## src/rtl/mem_arb_pkg.sv

```systemverilog
// Shared constants and FSM state type for the memory port arbiter.
package mem_arb_pkg;

  localparam logic [1:0] SIZE_BYTE = 2'd0;
  localparam logic [1:0] SIZE_HALF = 2'd1;
  localparam logic [1:0] SIZE_WORD = 2'd2;

  typedef enum logic [1:0] {
    IDLE    = 2'd0,
    IFETCH  = 2'd1,
    DACCESS = 2'd2
  } arb_state_e;

endpackage

```

## src/rtl/mem_lane_align.sv

```systemverilog
// Combinational byte-lane steering: byte enables and replicated store data by access size.
module mem_lane_align
  import mem_arb_pkg::*;
(
  input  logic [1:0]  size_i,
  input  logic [1:0]  addr_lo_i,
  input  logic [31:0] wdata_i,
  output logic [3:0]  be_o,
  output logic [31:0] wdata_o
);

  always_comb begin
    be_o    = 4'b1111;
    wdata_o = wdata_i;
    case (size_i)
      SIZE_BYTE: begin
        be_o    = 4'b0001 << addr_lo_i;
        wdata_o = {4{wdata_i[7:0]}};
      end
      SIZE_HALF: begin
        be_o    = 4'b0011 << {addr_lo_i[1], 1'b0};
        wdata_o = {2{wdata_i[15:0]}};
      end
      default: begin
        be_o    = 4'b1111;
        wdata_o = wdata_i;
      end
    endcase
  end

endmodule

```

## src/rtl/mem_port_arbiter.sv

```systemverilog
// Two-requester (fetch/data) single-port memory arbiter with fetch anti-starvation.
// Optional memory timeout enabled by defining MEM_ARB_TIMEOUT_EN.
module mem_port_arbiter
  import mem_arb_pkg::*;
#(
  parameter int STARVE_LIMIT   = 4,
  parameter int TIMEOUT_CYCLES = 255
) (
  input  logic        clk_i,
  input  logic        reset_i,
  input  logic        i_req_i,
  input  logic [31:0] i_addr_i,
  output logic [31:0] i_rdata_o,
  output logic        i_ack_o,
  input  logic        d_rd_i,
  input  logic        d_wr_i,
  input  logic [31:0] d_addr_i,
  input  logic [31:0] d_wdata_i,
  input  logic [1:0]  d_size_i,
  output logic [31:0] d_rdata_o,
  output logic        d_ack_o,
  output logic        m_req_o,
  output logic        m_we_o,
  output logic [31:0] m_addr_o,
  output logic [31:0] m_wdata_o,
  output logic [3:0]  m_be_o,
  input  logic [31:0] m_rdata_i,
  input  logic        m_ack_i,
  output logic        err_o
);

  localparam int SW = $clog2(STARVE_LIMIT + 1);

  arb_state_e    state_q;
  logic [SW-1:0] starve_q, starve_d;
  logic          m_req_q, m_we_q, i_ack_q, d_ack_q;
  logic [31:0]   m_addr_q, m_wdata_q, i_rdata_q, d_rdata_q;
  logic [3:0]    m_be_q;
  logic [3:0]    al_be;
  logic [31:0]   al_wdata;
  logic          d_req, fetch_starved, tmo_hit;

  mem_lane_align u_align (
    .size_i   (d_size_i),
    .addr_lo_i(d_addr_i[1:0]),
    .wdata_i  (d_wdata_i),
    .be_o     (al_be),
    .wdata_o  (al_wdata)
  );

  assign d_req         = d_rd_i | d_wr_i;
  assign fetch_starved = i_req_i && (starve_q == SW'(STARVE_LIMIT));
  assign starve_d      = (starve_q == SW'(STARVE_LIMIT)) ? starve_q : starve_q + 1'b1;

`ifdef MEM_ARB_TIMEOUT_EN
  localparam int TW = $clog2(TIMEOUT_CYCLES + 1);
  logic [TW-1:0] tmo_q;
  logic          err_q;

  assign tmo_hit = !m_ack_i && (tmo_q == TW'(TIMEOUT_CYCLES - 1));
  assign err_o   = err_q;

  always_ff @(posedge clk_i) begin
    if (reset_i || !m_req_q || m_ack_i || tmo_hit) tmo_q <= '0;
    else                                           tmo_q <= tmo_q + 1'b1;
  end
`else
  wire unused_tmo = (TIMEOUT_CYCLES == 0);
  assign tmo_hit = 1'b0;
  assign err_o   = 1'b0;
`endif

  always_ff @(posedge clk_i) begin
    if (reset_i) begin
      state_q   <= IDLE;
      starve_q  <= '0;
      m_req_q   <= 1'b0;
      m_we_q    <= 1'b0;
      m_addr_q  <= '0;
      m_wdata_q <= '0;
      m_be_q    <= '0;
      i_ack_q   <= 1'b0;
      d_ack_q   <= 1'b0;
      i_rdata_q <= '0;
      d_rdata_q <= '0;
`ifdef MEM_ARB_TIMEOUT_EN
      err_q     <= 1'b0;
`endif
    end else begin
      i_ack_q   <= 1'b0;
      d_ack_q   <= 1'b0;
      i_rdata_q <= '0;
      d_rdata_q <= '0;
`ifdef MEM_ARB_TIMEOUT_EN
      err_q     <= 1'b0;
`endif
      case (state_q)
        IDLE: begin
          if (d_req && !fetch_starved) begin
            state_q   <= DACCESS;
            m_req_q   <= 1'b1;
            m_we_q    <= d_wr_i;
            m_addr_q  <= d_addr_i;
            m_wdata_q <= al_wdata;
            m_be_q    <= al_be;
            if (i_req_i) starve_q <= starve_d;
          end else if (i_req_i) begin
            state_q   <= IFETCH;
            m_req_q   <= 1'b1;
            m_we_q    <= 1'b0;
            m_addr_q  <= i_addr_i;
            m_wdata_q <= '0;
            m_be_q    <= 4'b1111;
            starve_q  <= '0;
          end
        end
        IFETCH, DACCESS: begin
          // A timeout completes the access like an ack but returns zero data.
          if (m_ack_i || tmo_hit) begin
            state_q <= IDLE;
            m_req_q <= 1'b0;
            if (state_q == IFETCH) begin
              i_ack_q   <= 1'b1;
              i_rdata_q <= m_ack_i ? m_rdata_i : '0;
            end else begin
              d_ack_q   <= 1'b1;
              d_rdata_q <= (m_ack_i && !m_we_q) ? m_rdata_i : '0;
            end
`ifdef MEM_ARB_TIMEOUT_EN
            err_q <= !m_ack_i;
`endif
          end
        end
        default: state_q <= IDLE;
      endcase
    end
  end

  assign m_req_o   = m_req_q;
  assign m_we_o    = m_we_q;
  assign m_addr_o  = m_addr_q;
  assign m_wdata_o = m_wdata_q;
  assign m_be_o    = m_be_q;
  assign i_ack_o   = i_ack_q;
  assign i_rdata_o = i_rdata_q;
  assign d_ack_o   = d_ack_q;
  assign d_rdata_o = d_rdata_q;

endmodule

```

## config.mk

```make
export PLATFORM = asap7
export DESIGN_NAME = mem_port_arbiter
export DESIGN_NICKNAME = d
export VERILOG_FILES = /design/src/rtl/mem_arb_pkg.sv /design/src/rtl/mem_lane_align.sv /design/src/rtl/mem_port_arbiter.sv
export SDC_FILE = /design/constraint.sdc
export NUM_CORES = 1
export LEC_CHECK = 0
export BUFFER_PORTS_ARGS = -buffer_cell BUFx2_ASAP7_75t_R
export CORE_AREA = 1 1 12.9 16
export CORNER = WC
export CTS_BUF_LIST = BUFx8_ASAP7_75t_R
export DETAILED_ROUTE_END_ITERATION = 8
export DIE_AREA = 0 0 13.9 17
export GPL_TIMING_DRIVEN = 0
export MAX_ROUTING_LAYER = M5
export PLACE_DENSITY_LB_ADDON = 0.3
export SLEW_MARGIN = 20
export SYNTH_ARGS = -nofsm -noshare
export SYNTH_HDL_FRONTEND = slang
export SYNTH_SLANG_ARGS = --single-unit
```

## constraint.sdc

```tcl
# times in ps, capacitances in fF
create_clock -name clk_i -period 420 [get_ports clk_i]
set_input_delay 84 -clock clk_i [delete_from_list [all_inputs] [get_ports clk_i]]
set_output_delay 84 -clock clk_i [all_outputs]
set_load 2 [all_outputs]
```

Yosys cells after proc, flatten, opt, wreduce, memory -nomap -nowiden
Cells that the tools add are included.
Widths: inputs -> output; s select.
Word-level totals
  bits in registers: 141
  input port bits: 136
  output and inout bits: 137
  logic and storage cells: 67
Operators by class
  add/subtract/negate cells: 1
  equal/unequal tests: 7
  shifts and indexed selects: 2
  multiplexer cells: 24
  bitwise logic cells: 5
  reduce and logical (&&, ||, !) cells: 17
Operators by type and width (count)
  $mux 32: 4
  $pmux 32 s2: 1
  $mux 3: 4
  $mux 4: 2
  $pmux 4 s2: 1
  $mux 1: 7
  $mux 2: 3
  $reduce_and 3->1: 2
  $reduce_or 5->1: 1
  $eq 2x1->1 const B: 2
  $logic_not 2->1: 2
  $ne 2x2->1 const B: 2
  $not 1->1: 4
  $pmux 2 s2: 1
  $reduce_and 2->1: 2
  $reduce_bool 2->1: 2
  $reduce_or 4->1: 1
  $shl 1x2->4 const A: 1
  $shl 2x2->4 const A: 1
  $add 3x1->3 const B: 1
  $eq 3x3->1 const B: 1
  $logic_and 1x1->1: 3
  $ne 3x3->1 const B: 1
  $reduce_or 3->1: 1
  other kinds (5): 6

Logic depth before layout (Yosys ltp)
Gate-level depths: netlist of run 1.
  depth in word-level cells: 6
  mapped depth: 7
  gate-level depth less buffers: 4

Hierarchy
From an unflattened synthesis of run 1, not the netlist that was laid out.
Second synthesis, totals
  cells, all modules: 752
  area total of the unflattened synthesis: 94.201 um^2
Modules (own cells, without submodules)
  mem_port_arbiter: instances 1, cells each 664, area an instance 85.847 um^2, seq. area each 41.116 um^2
  mem_lane_align: instances 1, cells each 88, area an instance 8.354 um^2, seq. area each 0.000 um^2

Worst setup path before layout of run 1
No wires, ideal clock.
  path kind: reg-to-reg
  start point: register starve_q[0]
  end point: register state_q[1]
  setup time: 30.0 ps
  arrival: 355.4 ps
  required time: 390.0 ps
  path slack: 34.6 ps
  stages on the path, launching flop included: 8
  buffers on the path: 3
  clock period less this slack: 385.4 ps
  cells stage by stage: DFFHQNx1 -> AND2x2 -> AO32x1 -> BUFx6f -> BUFx12f -> BUFx12f -> NAND2x1 -> AND4x2
On the way
  cells in the longest elaborated chain, start to end: 6
  elaborated cells on any way between the ends: 8
  those cells by class: eq/ne: 2; mux: 2; reduce/logical: 4
Ends and longest elaborated chain
  from (decl): RTL line mem_port_arbiter.sv:35  | logic [SW-1:0] starve_q, starve_d;
  from (signal assigned): RTL line mem_port_arbiter.sv:106  | if (i_req_i) starve_q <= starve_d;
  $eq 3x3->1 (*): RTL line mem_port_arbiter.sv:52  | assign fetch_starved = i_req_i && (starve_q == SW'(STARVE_LIMIT));
  $logic_and 1x1->1 (*): RTL line mem_port_arbiter.sv:52
  $logic_not 1->1 (*): RTL line mem_port_arbiter.sv:99  | if (d_req && !fetch_starved) begin
  $logic_and 1x1->1 (*): RTL line mem_port_arbiter.sv:99
  $mux 2 or $ne 3x3->1 (tied branches)
  $pmux 2 s2 or $reduce_and 2->1 (tied branches)
  to (signal assigned): RTL line mem_port_arbiter.sv:100  | state_q <= DACCESS;
  to (signal assigned): RTL line mem_port_arbiter.sv:108  | state_q <= IFETCH;
  to (signal assigned): RTL line mem_port_arbiter.sv:120  | state_q <= IDLE;
  to (decl): RTL line mem_port_arbiter.sv:34  | arb_state_e state_q;
Every way passes the cells marked *; elsewhere a longest branch is shown, timed or not.
A chain may end at the register's enable or synchronous reset.

Final worst setup path of run 1
Same ends and word-level chain as after synthesis.

==> metrics.md, run 1 <==
| Metric | Value |
|---|---|
| H-tree Lvls | `4` |
| M3 usage | `22.0%` |
| Fin Hold WS | `15.5 ps` |
| Share of layout cells above drive strength 1 | `between 40% and 50%` |
| Placed Instance Area | `~110 sq um` |
| Fin worst setup slack | `23.4 ps` |
| Fin crit period | `397 ps` |
| Syn Std Cell Area | `89.0 sq um` |
| Syn Nets | `846` |
| Critical Path End | `state_q[1]` |
| Vias per Instance | `approximately 6.2` |
| Net Sw Power | `0.219 mW` |
| CTS tree | `built` |
| Avg Inst Size Synth | `between 0.1 and 0.15 sq um` |
| CP max FO | `10` |
| Final hold viol count | `0` |
| Post-synth top area share | `46.2%` |
| DRC Markers | `0` |
| Int Power | `~0.54 mW` |
| Largest net degree at the start of global routing | `17` |
| Total Wirelength | `2140 um` |
| Worst slew pin tran | `101 ps` |
| Setup slack at placement | `between 10 and 15 ps` |
| Row cnt | `55` |
| GPL Wtd Cong | `0.597` |
| Worst EP required | `489 ps` |
| First-pass GRT wire length | `3250 um` |
| Clk network pwr share | `35.3%` |
| CTS Hold Bufs | `0` |
| Crit-path most repeated cell | `BUFx12f` |
| Worst r2r src | `starve_q[0]` |
| Crit-path cells | `AND2x2 -> AO32x1 -> BUFx6f -> BUFx12f -> BUFx12f -> NAND2x1 -> AND4x2` |
| Startpoint types | `register` |
| Fmax | `2.52 GHz` |
| Tcrit/Tclk final | `between 90% and 100%` |
| I/O Buffers | `270` |
| CP Launch Point | `starve_q[0]` |
| Rel. slew slack | `68.4%` |
| CP max stage delay | `around 100 ps` |
| Pins Over Slew Limit | `0` |
| Register bit total from synthesis | `~140` |
| Crit end category | `register` |
| Grt ovf | `0` |
| Most used routing layer | `M3` |
| ANT nets after route | `0` |
| 1st-pass router iterations | `3` |
| Global routing M4 resource utilization | `4.42%` |
| Total CTS buffers | `17` |
| I/O pins | `between 200 and 300` |
| Pwr dens | `6480 nW/um^2` |
| Nets | `approximately 1,100` |
| Deepest clock path buffer count | `2` |
| Fillers | `968` |
| Die Span Y | `approximately 17 um` |
| # clock sinks | `141` |
| Largest cells by area after synthesis | `DFFHQNx1 (46%), INVx1 (8.8%), AND2x2 (8.5%)` |
| Via count | `6,933` |
| Clock root buffer | `BUFx8` |
| Die span in x | `13.9 um` |
| Status | `completed` |
| Post-Place Cells | `1,090` |
| Synthesized instance count | `710` |
| Antenna cells | `0` |
| Layout overhead on the synthesized area | `32.5%` |
| Sequential-to-total area share from yosys stat | `46.2%` |
| Design Area, Final | `118 sq um` |
| Post-Route Setup TNS | `0 ps` |
| R2R setup slack | `~23 ps` |
| Max-cap violation count | `0` |
| Worst reg2reg path depth | `7` |
| Synth Warn # | `1` |
| Type of the worst min-delay path | `input port to register` |
| Setup CP Type | `register to register` |
| Starting Density | `approximately 51%` |
| Distinct cells, synth | `23` |
| DP Wirelength | `1730 um` |
| R2r endpoint | `state_q[1]` |
| Tot GR Track Use | `14.3%` |
| Final setup violation count | `0` |
| Core area | `between 150 and 200 sq um` |
| WL/cell | `1.90 um` |
| Worst-Skew Late Latency | `about 90 ps` |
| VDD IR-drop max | `2730 uV` |
| Arrival @ worst endpoint | `465 ps` |
| Fin Clk Skew | `5.16 ps` |
| Worst-path clk slew | `29 ps` |
| P_leak | `around 1500 nW` |
| Number of DRC markers in iteration 0 | `93` |
| Non-filler cells in the finished layout | `~1,100` |
| Flop pwr share | `a little under half` |
| M2 Use GR | `a little over a fifth` |
| CP max-delay cell | `DFFHQNx1` |
| RSZ-0062 raised after global routing | `false` |
| Sw frac | `28.6%` |
| Cell taking the most area after synthesis | `DFFHQNx1` |
| Comb power frac | `around a fifth` |
| Die ar. | `236 sq um` |
| Vias in the first global route | `approximately 6,700` |
-- timing repair --
action,4_1_cts,5_1_grt
setup endpoints to repair,0,1
setup buffers,0,3
resized for setup,0,0
-- Yosys cell counts, drive strengths merged --
| cell | number |
|---|---|
| INV | 180 |
| DFFHQN | 141 |
| AND2 | 86 |
| BUF | 60 |
| OA21 | 48 |
| AND3 | 37 |
| AO32 | 35 |
| NAND2 | 35 |
| AO21 | 33 |
| AOI221 | 32 |
| OR4 | 5 |
| AND4 | 4 |
| OA211 | 4 |
| NOR2 | 3 |
| AOI21 | 2 |
| OAI21 | 2 |
| OR2 | 1 |
| TIELO | 1 |
| XOR2 | 1 |
-- critical path: cells and delay by family, from the launching register on --
| kind | cells | cell delay [ps] |
|---|---|---|
| and+or+nand+nor | 3 | 118 |
| DFF | 1 | 103 |
| buffers and inverters | 3 | 98 |
| AOI/OAI and AO/OA | 1 | 52 |
-- stage by stage --
stage | total power, mW | util, %
after floorplan | 0.453 | -
after global placement | 0.504 | 63.7
after detailed placement | 0.505 | 63.7
after CTS | 0.766 | 67.1
after global routing | 0.784 | 67.2
final | 0.764 | 67.2
-- layout by cell type, fill, tap and decap left out --
cell and count:
BUFx8 18, AOI21x1 2, CKINVDCx5p33 4, OA21x2 48, OA211x2 4, AND4x2 1, BUFx2 315, INVx6 2
DFFHQNx1 141, AO21x1 33, INVx5 1, CKINVDCx8 2, OR4x1 5, AOI221x1 32, AND2x2 86, BUFx12f 2
BUFx6f 7, INVx4 5, NOR2x1 3, INVx1 180, NAND2x1 35, BUFx3 9, AND4x1 3, OR2x2 1
OAI21x1 2, XOR2x2 1, AND3x1 37, AO32x1 35, TIELOx1 1
-- registers in the layout (all words and copies together) (netlist names) --
register and count:
m_addr_o 32, m_req_o 1, i_ack_o 1, starve_q 3, d_ack_o 1, m_be_o 4, state_q 2, i_rdata_o 32
m_wdata_o 32, d_rdata_o 32, m_we_o 1
-- power by group through the flow --
stage / clock, mW / sequential [mW] / combinational, mW
after CTS: 0.272 / 0.347 / 0.147
after global routing: 0.283 / 0.348 / 0.154
after detailed placement: 0 / 0.358 / 0.146
after floorplan: 0 / 0.357 / 0.0962
after global placement: 0 / 0.358 / 0.146
final: 0.270 / 0.347 / 0.147
-- area by class of cell --
type	instances	area, sq um	area share, %
Buffer	60	5.39	4.57
Clock buffer	18	3.15	2.67
Clock inverter	14	2.70	2.29
Inverter	180	7.87	6.67
Multi-Input combinational cell	328	34.6	29.3
Sequential cell	141	41.1	34.8
Tap cell	110	3.21	2.72
Tie cell	1	0.0437	0.0371
Timing Repair Buffer	273	19.9	16.9
-- routing by layer --
layer  vias up  routed length [um]  part of all wire, %
M2        3489                 758                   35
M6           0                   0                    0
M1        2832                   -                    -
M4         144                 233                   11
M7           -                   0                    0
M3         468                 986                   46
M5           0                 164                  7.7
-- how the worst min path moves through the flow --
stage | start | end | slack (ps) | cells past startpoint
after global placement | m_addr_o[31] | m_addr_o[31] | 89 | 1
after global routing | m_rdata_i[23] | d_rdata_o[23] | 10 | 2
after floorplan | m_addr_o[0] | m_addr_o[0] | 85 | 1
final | m_rdata_i[25] | d_rdata_o[25] | 15 | 2
after CTS | m_rdata_i[25] | d_rdata_o[25] | 15 | 2
after detailed placement | m_addr_o[17] | m_addr_o[17] | 88 | 1
-- kinds of logic (layout without fill, tap and decap cells) --
| family | count (synthesis) | after routing | share of synthesized area [%] |
|---|---|---|---|
| buf+inv | 240 | 545 | 14.9 |
| flops | 141 | 141 | 46.2 |
| compound gates | 156 | 156 | 21.7 |
| simple gates | 171 | 171 | 17.0 |
| xor+xnor | 1 | 1 | 0.180 |
| other cells | 1 | 1 | 0.0491 |
No activity file was read; power rests on OpenSTA's default activity.
==> run 2: changes to the inputs <==
--- a/config.mk
+++ b/config.mk
@@ -5,12 +5,13 @@
 export SDC_FILE = /design/constraint.sdc
 export NUM_CORES = 1
 export LEC_CHECK = 0
+export ABC_AREA = 1
 export BUFFER_PORTS_ARGS = -buffer_cell BUFx2_ASAP7_75t_R
-export CORE_AREA = 1 1 12.9 16
+export CORE_AREA = 1 1 19 23.7
 export CORNER = WC
 export CTS_BUF_LIST = BUFx8_ASAP7_75t_R
 export DETAILED_ROUTE_END_ITERATION = 8
-export DIE_AREA = 0 0 13.9 17
+export DIE_AREA = 0 0 20 24.7
 export GPL_TIMING_DRIVEN = 0
 export MAX_ROUTING_LAYER = M5
 export PLACE_DENSITY_LB_ADDON = 0.3
==> metrics.md, run 2 <==
| Metric | Value |
|---|---|
| Tcrit/Tclk final | `95.2% (was 94.4%)` |
| Layout overhead on the synthesized area | `32.5% (about the same)` |
| Cell taking the most area after synthesis | `DFFHQNx1 (unchanged)` |
| Grt ovf | `0 (unchanged)` |
| Tot GR Track Use | `8.21% (was 14.3%)` |
| Non-filler cells in the finished layout | `1,224 (was 1,125)` |
| Arrival @ worst endpoint | `472 ps (was 465 ps)` |
| Die span in x | `20 um (was 13.9 um)` |
| Synth Warn # | `1 (unchanged)` |
| CP max-delay cell | `DFFHQNx1 (unchanged)` |
| ANT nets after route | `0 (unchanged)` |
| Pwr dens | `6350 nW/um^2 (was 6480 nW/um^2)` |
| Top_reg_cell synth | `DFFHQNx1 (unchanged)` |
| First-pass GRT wire length | `3770 um (was 3250 um)` |
| Max-cap violation count | `0 (unchanged)` |
| Sequential-to-total area share from yosys stat | `44.8% (was 46.2%)` |
| Register bit total from synthesis | `141 (unchanged)` |
| Syn Nets | `884 (was 846)` |
| RSZ-0062 raised after global routing | `false (unchanged)` |
| Number of DRC markers in iteration 0 | `57 (was 93)` |
| Core area | `402 sq um (was 176 sq um)` |
| Asr flop ratio synth | `0% (unchanged)` |
| Nets | `1,181 (was 1,138)` |
| H-tree Lvls | `4 (unchanged)` |
| DRC Markers | `0 (unchanged)` |
| Levels on crit path | `6 (was 7)` |
| Syn Std Cell Area | `91.8 sq um (was 89.0 sq um)` |
| Worst r2r src | `state_q[0] (was starve_q[0])` |
| Most frequent cells in the layout | `BUFx2 (299), INVx1 (164), DFFHQNx1 (141) (was BUFx2 (315), INVx1 (180), DFFHQNx1 (141))` |
| Startpoint types | `register (unchanged)` |
| Worst reg2reg path depth | `6 (was 7)` |
| Vias in the first global route | `6,644 (was 6,667)` |
| Largest cells by area after synthesis | `DFFHQNx1 (45%), AOI21x1 (15%), NAND2x1 (10%) (was DFFHQNx1 (46%), INVx1 (8.8%), AND2x2 (8.5%))` |
| Die ar. | `494 sq um (was 236 sq um)` |
| Clock root buffer | `BUFx8 (unchanged)` |
| I/O pins | `273 (unchanged)` |
| Post-synth top area share | `44.8% (was 46.2%)` |
| CTS tree | `built (unchanged)` |
| DP Wirelength | `2100 um (was 1730 um)` |
| Placed Instance Area | `116 sq um (was 112 sq um)` |
| Worst EP required | `492 ps (was 489 ps)` |
| VDD IR-drop max | `2130 uV (was 2730 uV)` |
| Post-Route Setup TNS | `0 ps (unchanged)` |
| Worst-path clk slew | `25 ps (was 29 ps)` |
| I/O Buffers | `271 (was 270)` |
| Distinct cells, synth | `20 (was 23)` |
| Deepest clock path buffer count | `2 (unchanged)` |
| 1st-pass router iterations | `3 (unchanged)` |
| Fillers | `1,973 (was 968)` |
| P_leak | `1480 nW (was 1500 nW)` |
| Worst slew pin tran | `151 ps (was 101 ps)` |
| Row cnt | `83 (was 55)` |
| CP max FO | `10 (unchanged)` |
| GPL Wtd Cong | `0.586 (was 0.597)` |
| Buf+Inv Stages, Crit Path | `2 (was 3)` |
| Final hold viol count | `0 (unchanged)` |
| Share of layout cells above drive strength 1 | `41.0% (was 49.9%)` |
| Fin Clk Skew | `5.35 ps (was 5.16 ps)` |
| Pins Over Slew Limit | `0 (unchanged)` |
| CP Launch Point | `state_q[0] (was starve_q[0])` |
| Fin crit period | `400 ps (was 397 ps)` |
| Setup CP Type | `register to register (unchanged)` |
| Type of the worst min-delay path | `input port to register (unchanged)` |
| Critical Path End | `m_wdata_o[21] (was state_q[1])` |
| Die Span Y | `24.7 um (was 17 um)` |
| Starting Density | `22.9% (was 50.7%)` |
| Fmax | `2.50 GHz (was 2.52 GHz)` |
| Avg Inst Size Synth | `0.123 sq um (was 0.125 sq um)` |
| Final Util | `30.3% (was 67.2%)` |
| R2r endpoint | `m_wdata_o[21] (was state_q[1])` |
| Largest net degree at the start of global routing | `17 (unchanged)` |
| Post-Place Cells | `1,185 (was 1,090)` |
| Synthesized instance count | `748 (was 710)` |
| CP max stage delay | `114 ps (was 103 ps)` |
| Rel. slew slack | `52.9% (was 68.4%)` |
| WL/cell | `2.05 um (was 1.90 um)` |
| R2R setup slack | `20 ps (was 23 ps)` |
| Commonest non-fill, non-tap cell in the layout | `BUFx2 (unchanged)` |
| Crit-path cells | `NAND2x2 -> AOI21x1 -> INVx3 -> BUFx3 -> AO21x1 -> NOR2x1 (was AND2x2 -> AO32x1 -> BUFx6f -> BUFx12f -> BUFx12f -> NAND2x1 -> AND4x2)` |
| Cell family with most CP delay | `flip-flops (was simple AND/OR/NAND/NOR gates)` |
| Status | `completed (unchanged)` |
| Commonest cells post-synth | `INVx1 (162), DFFHQNx1 (141), AOI21x1 (115), NAND2x1 (106), AND2x2 (81) (was INVx1 (180), DFFHQNx1 (141), AND2x2 (86), OA21x2 (48), BUFx2 (42))` |
| Via count | `6,773 (was 6,933)` |
| Total CTS buffers | `17 (unchanged)` |
| Vias per Instance | `5.53 (was 6.16)` |
| Final setup violation count | `0 (unchanged)` |
| Antenna cells | `0 (unchanged)` |
| # clock sinks | `141 (unchanged)` |
| Design Area, Final | `122 sq um (was 118 sq um)` |
| Crit end category | `register (unchanged)` |
| Total Wirelength | `2510 um (was 2140 um)` |
| Worst-Skew Late Latency | `92 ps (was 90 ps)` |
| Most common cell in the netlist | `INVx1 (unchanged)` |
==> run 2: stage by stage <==
step           power (mW)  hold WS (ps)  worst slack, ps
2_1_floorplan       0.471          94.5             43.7
3_3_place_gp        0.531          97.5            -19.5
3_5_place_dp        0.531          97.8            -23.5
4_1_cts             0.782          16.5             5.75
5_1_grt             0.802          15.0            0.712
6_report            0.773          22.8             20.0
==> run 2: worst reg2reg max path, stage by stage (launching register included) <==
cell and delay, ps:
DFFHQNx1 114, NAND2x2 40, AOI21x1 57, INVx3 48
BUFx3 61, AO21x1 45, NOR2x1 16
==> run 2: repair_timing <==
action                                  CTS  global route
resized for setup                         4             3
hold buffers                              0             0
setup buffers                             4             3
endpoints found under the setup margin   65            21
pin swaps                                 1             0
==> run 2: routing by layer <==
layer  global-route usage, %  routed length [um]  share of wire [%]
M2                      13.4                1010                 40
M3                      11.7                1090                 43
M4                      3.70                 302                 12
M5                      2.30                 104                4.1
M6                         -                   0                  0
M7                         -                   0                  0
==> run 2: how the worst min path moves through the flow <==
| stage | start | to | cells past startpoint |
|---|---|---|---|
| 2_1_floorplan | m_req_o | m_req_o | 2 |
| 3_3_place_gp | m_req_o | m_req_o | 2 |
| 3_5_place_dp | m_wdata_o[19] | m_wdata_o[19] | 2 |
| 4_1_cts | m_rdata_i[27] | i_rdata_o[27] | 2 |
| 5_1_grt | m_rdata_i[30] | d_rdata_o[30] | 2 |
| 6_report | m_rdata_i[15] | i_rdata_o[15] | 2 |
==> run 2: final cells by class <==
cell class                 count  area (sq um)  area share (%)
tie                            1        0.0437          0.0359
clock buffer                  18          3.15            2.59
buffer                        38          2.99            2.46
multi-input combinational    404          40.6            33.4
sequential                   141          41.1            33.8
timing repair buffer         278          20.4            16.7
inverter                     164          7.22            5.93
tap                          166          4.84            3.98
clock inverter                14          1.37            1.13
==> run 2: kinds of logic after synthesis <==
| family | count (synthesis) | synth area share [%] |
|---|---|---|
| simple gates | 216 | 20.9 |
| buf+inv | 202 | 11.0 |
| compound gates | 186 | 22.9 |
| flops | 141 | 44.8 |
| xor+xnor | 2 | 0.349 |
| other cells | 1 | 0.0476 |
==> run 2: power by group <==
| group | switching, mW | internal, mW |
|---|---|---|
| Combinational | 0.102 | 0.0698 |
| Clock | 0.128 | 0.126 |
| Sequential | 0.00632 | 0.340 |
==> run 3: changes to the inputs <==
--- a/config.mk
+++ b/config.mk
@@ -10,10 +10,10 @@
 export CORE_AREA = 1 1 19 23.7
 export CORNER = WC
 export CTS_BUF_LIST = BUFx8_ASAP7_75t_R
+export CTS_CLUSTER_SIZE = 10
 export DETAILED_ROUTE_END_ITERATION = 8
 export DIE_AREA = 0 0 20 24.7
 export GPL_TIMING_DRIVEN = 0
-export MAX_ROUTING_LAYER = M5
 export PLACE_DENSITY_LB_ADDON = 0.3
 export SLEW_MARGIN = 20
 export SYNTH_ARGS = -nofsm -noshare
==> metrics.md, run 3 (synthesized netlist as in run 2, its figures left out) <==
| Metric | Value |
|---|---|
| Sw frac | `30.5% (about the same)` |
| Tot GR Track Use | `6.30% (was 8.21%)` |
| Int Power | `0.536 mW (unchanged)` |
| Crit-path cells | `NAND2x2 -> AOI21x1 -> INVx3 -> BUFx3 -> AO21x1 -> NOR2x1 (unchanged)` |
| Vias per Instance | `5.54 (was 5.53)` |
| Grt ovf | `0 (unchanged)` |
| Commonest non-fill, non-tap cell in the layout | `BUFx2 (unchanged)` |
| Fin crit period | `401 ps (was 400 ps)` |
| Final setup violation count | `0 (unchanged)` |
| Global routing M4 resource utilization | `4.09% (was 3.70%)` |
| CTS Hold Bufs | `0 (unchanged)` |
| Die Span Y | `24.7 um (unchanged)` |
| Starting Density | `22.9% (unchanged)` |
| Clk network pwr share | `32.7% (was 32.8%)` |
| 1st-pass router iterations | `4 (was 3)` |
| Seq. cell area | `41.1 sq um (unchanged)` |
| Flop pwr share | `44.9% (about the same)` |
| Worst-Skew Late Latency | `91 ps (was 92 ps)` |
| Net Sw Power | `0.236 mW (about the same)` |
| WL/cell | `2.05 um (unchanged)` |
| H-tree Lvls | `4 (unchanged)` |
| CP max FO | `10 (unchanged)` |
| Max-cap violation count | `0 (unchanged)` |
| Fin Clk Skew | `5.30 ps (was 5.35 ps)` |
| Comb power frac | `22.4% (was 22.3%)` |
| Multi-input gate area | `40.6 sq um (unchanged)` |
| Clock root buffer | `BUFx8 (unchanged)` |
| Vias in the first global route | `6,667 (was 6,644)` |
| CP max stage delay | `114 ps (about the same)` |
| M3 usage | `11.6% (was 11.7%)` |
| Crit end category | `register (unchanged)` |
| Final hold viol count | `0 (unchanged)` |
| Number of DRC markers in iteration 0 | `84 (was 57)` |
| Core area | `402 sq um (unchanged)` |
| First-pass GRT wire length | `3770 um (about the same)` |
| VDD IR-drop max | `2140 uV (was 2130 uV)` |
| DRC Markers | `0 (unchanged)` |
| Worst slew pin tran | `152 ps (was 151 ps)` |
| Worst EP required | `491 ps (was 492 ps)` |
| Deepest clock path buffer count | `2 (unchanged)` |
| Antenna cells | `0 (unchanged)` |
| Overall power | `0.773 mW (about the same)` |
| Design Area, Final | `122 sq um (unchanged)` |
| P_leak | `1480 nW (unchanged)` |
| Startpoint types | `register (unchanged)` |
| Worst-path clk slew | `25 ps (about the same)` |
| Placed Instance Area | `116 sq um (unchanged)` |
| GPL Wtd Cong | `0.539 (was 0.586)` |
| I/O pins | `273 (unchanged)` |
| Nets | `1,181 (unchanged)` |
| Row cnt | `83 (unchanged)` |
| R2R setup slack | `19 ps (was 20 ps)` |
| RSZ-0062 raised after global routing | `false (unchanged)` |
| M2 Use GR | `13.0% (was 13.4%)` |
| ANT nets after route | `0 (unchanged)` |
| Total CTS buffers | `17 (unchanged)` |
| Most frequent cells in the layout | `BUFx2 (299), INVx1 (164), DFFHQNx1 (141) (unchanged)` |
| Fillers | `1,973 (unchanged)` |
| Pwr dens | `6350 nW/um^2 (about the same)` |
| Die ar. | `494 sq um (unchanged)` |
| Die span in x | `20 um (unchanged)` |
| Most used routing layer | `M2 (unchanged)` |
| Pins Over Slew Limit | `0 (unchanged)` |
| Status | `completed (unchanged)` |
| Type of the worst min-delay path | `input port to register (unchanged)` |
| Setup CP Type | `register to register (unchanged)` |
| Rel. slew slack | `52.4% (was 52.9%)` |
| CP max-delay cell | `DFFHQNx1 (unchanged)` |
| Fmax | `2.49 GHz (was 2.50 GHz)` |
| # clock sinks | `141 (unchanged)` |
| Via count | `6,775 (was 6,773)` |
| Share of layout cells above drive strength 1 | `41.0% (unchanged)` |
| CTS tree | `built (unchanged)` |
| DP Wirelength | `2100 um (unchanged)` |
| Largest net degree at the start of global routing | `17 (unchanged)` |
| Arrival @ worst endpoint | `472 ps (about the same)` |
| Tcrit/Tclk final | `95.4% (was 95.2%)` |
| Layout overhead on the synthesized area | `32.5% (unchanged)` |
| Total Wirelength | `2510 um (unchanged)` |
| I/O Buffers | `271 (unchanged)` |
==> run 3: cell counts in the layout (fill, tap and decap cells not counted) <==
No cell type changed its count.
==> run 3: path summary, 6_finish.rpt <==
kind | depth (start not counted) | endpoint | startpoint
worst max-delay path | 6 | m_wdata_o[21] | state_q[0]
worst min-delay path | 2 | i_rdata_o[15] | m_rdata_i[15]
worst min register to register | 2 | m_wdata_o[19] | m_wdata_o[19]
worst max register to register | 6 | m_wdata_o[21] | state_q[0]
==> run 3: worst max-delay path, delay by kind of cell, from the launching register on <==
kind / cells / cell delay [ps]
AOI/OAI and AO/OA: 2 / 101
buffers and inverters: 2 / 104
DFF: 1 / 114
and+or+nand+nor: 2 / 55
==> run 3: per-stage QoR <==
step	setup slack [ps]	hold WS [ps]	cells	setup TNS (ps)	util, %
3_5_place_dp	-23.4	97.8	1185	-934	29.0
4_1_cts	5.83	16.5	1221	0	30.2
6_report	19.1	23.2	1224	0	30.3
3_3_place_gp	-19.4	97.5	1185	-726	29.0
5_1_grt	0.715	15.0	1224	0	30.3
2_1_floorplan	43.7	94.5	748	0	-
==> run 3: layout make-up <==
type | instances | share of cell area, %
inverter | 164 | 5.93
clock inverter | 14 | 1.13
clock buffer | 18 | 2.59
tie | 1 | 0.0359
tap | 166 | 3.98
multi-input combinational | 404 | 33.4
timing repair buffer | 278 | 16.7
buffer | 38 | 2.46
sequential | 141 | 33.8
==> run 3: metal layers <==
layer	vias to the layer above	share of wire [%]	routed length, um
M4	103	13	335
M1	2840	-	-
M2	3429	39	974
M6	0	0	0
M3	401	43	1090
M7	-	0	0
M5	2	4.5	113
==> run 3: timing repair <==
action,in CTS,in global routing
pin swaps,1,0
resized for setup,4,3
endpoints found under the hold margin,0,0
setup buffers,4,3
endpoints found under the setup margin,65,21
==> run 3: power groups by stage <==
stage,sequential (mW),combinational (mW),clock (mW)
5_1_grt,0.348,0.185,0.270
6_report,0.347,0.173,0.253
2_1_floorplan,0.357,0.114,0
4_1_cts,0.347,0.175,0.259
3_5_place_dp,0.358,0.174,0
3_3_place_gp,0.358,0.173,0
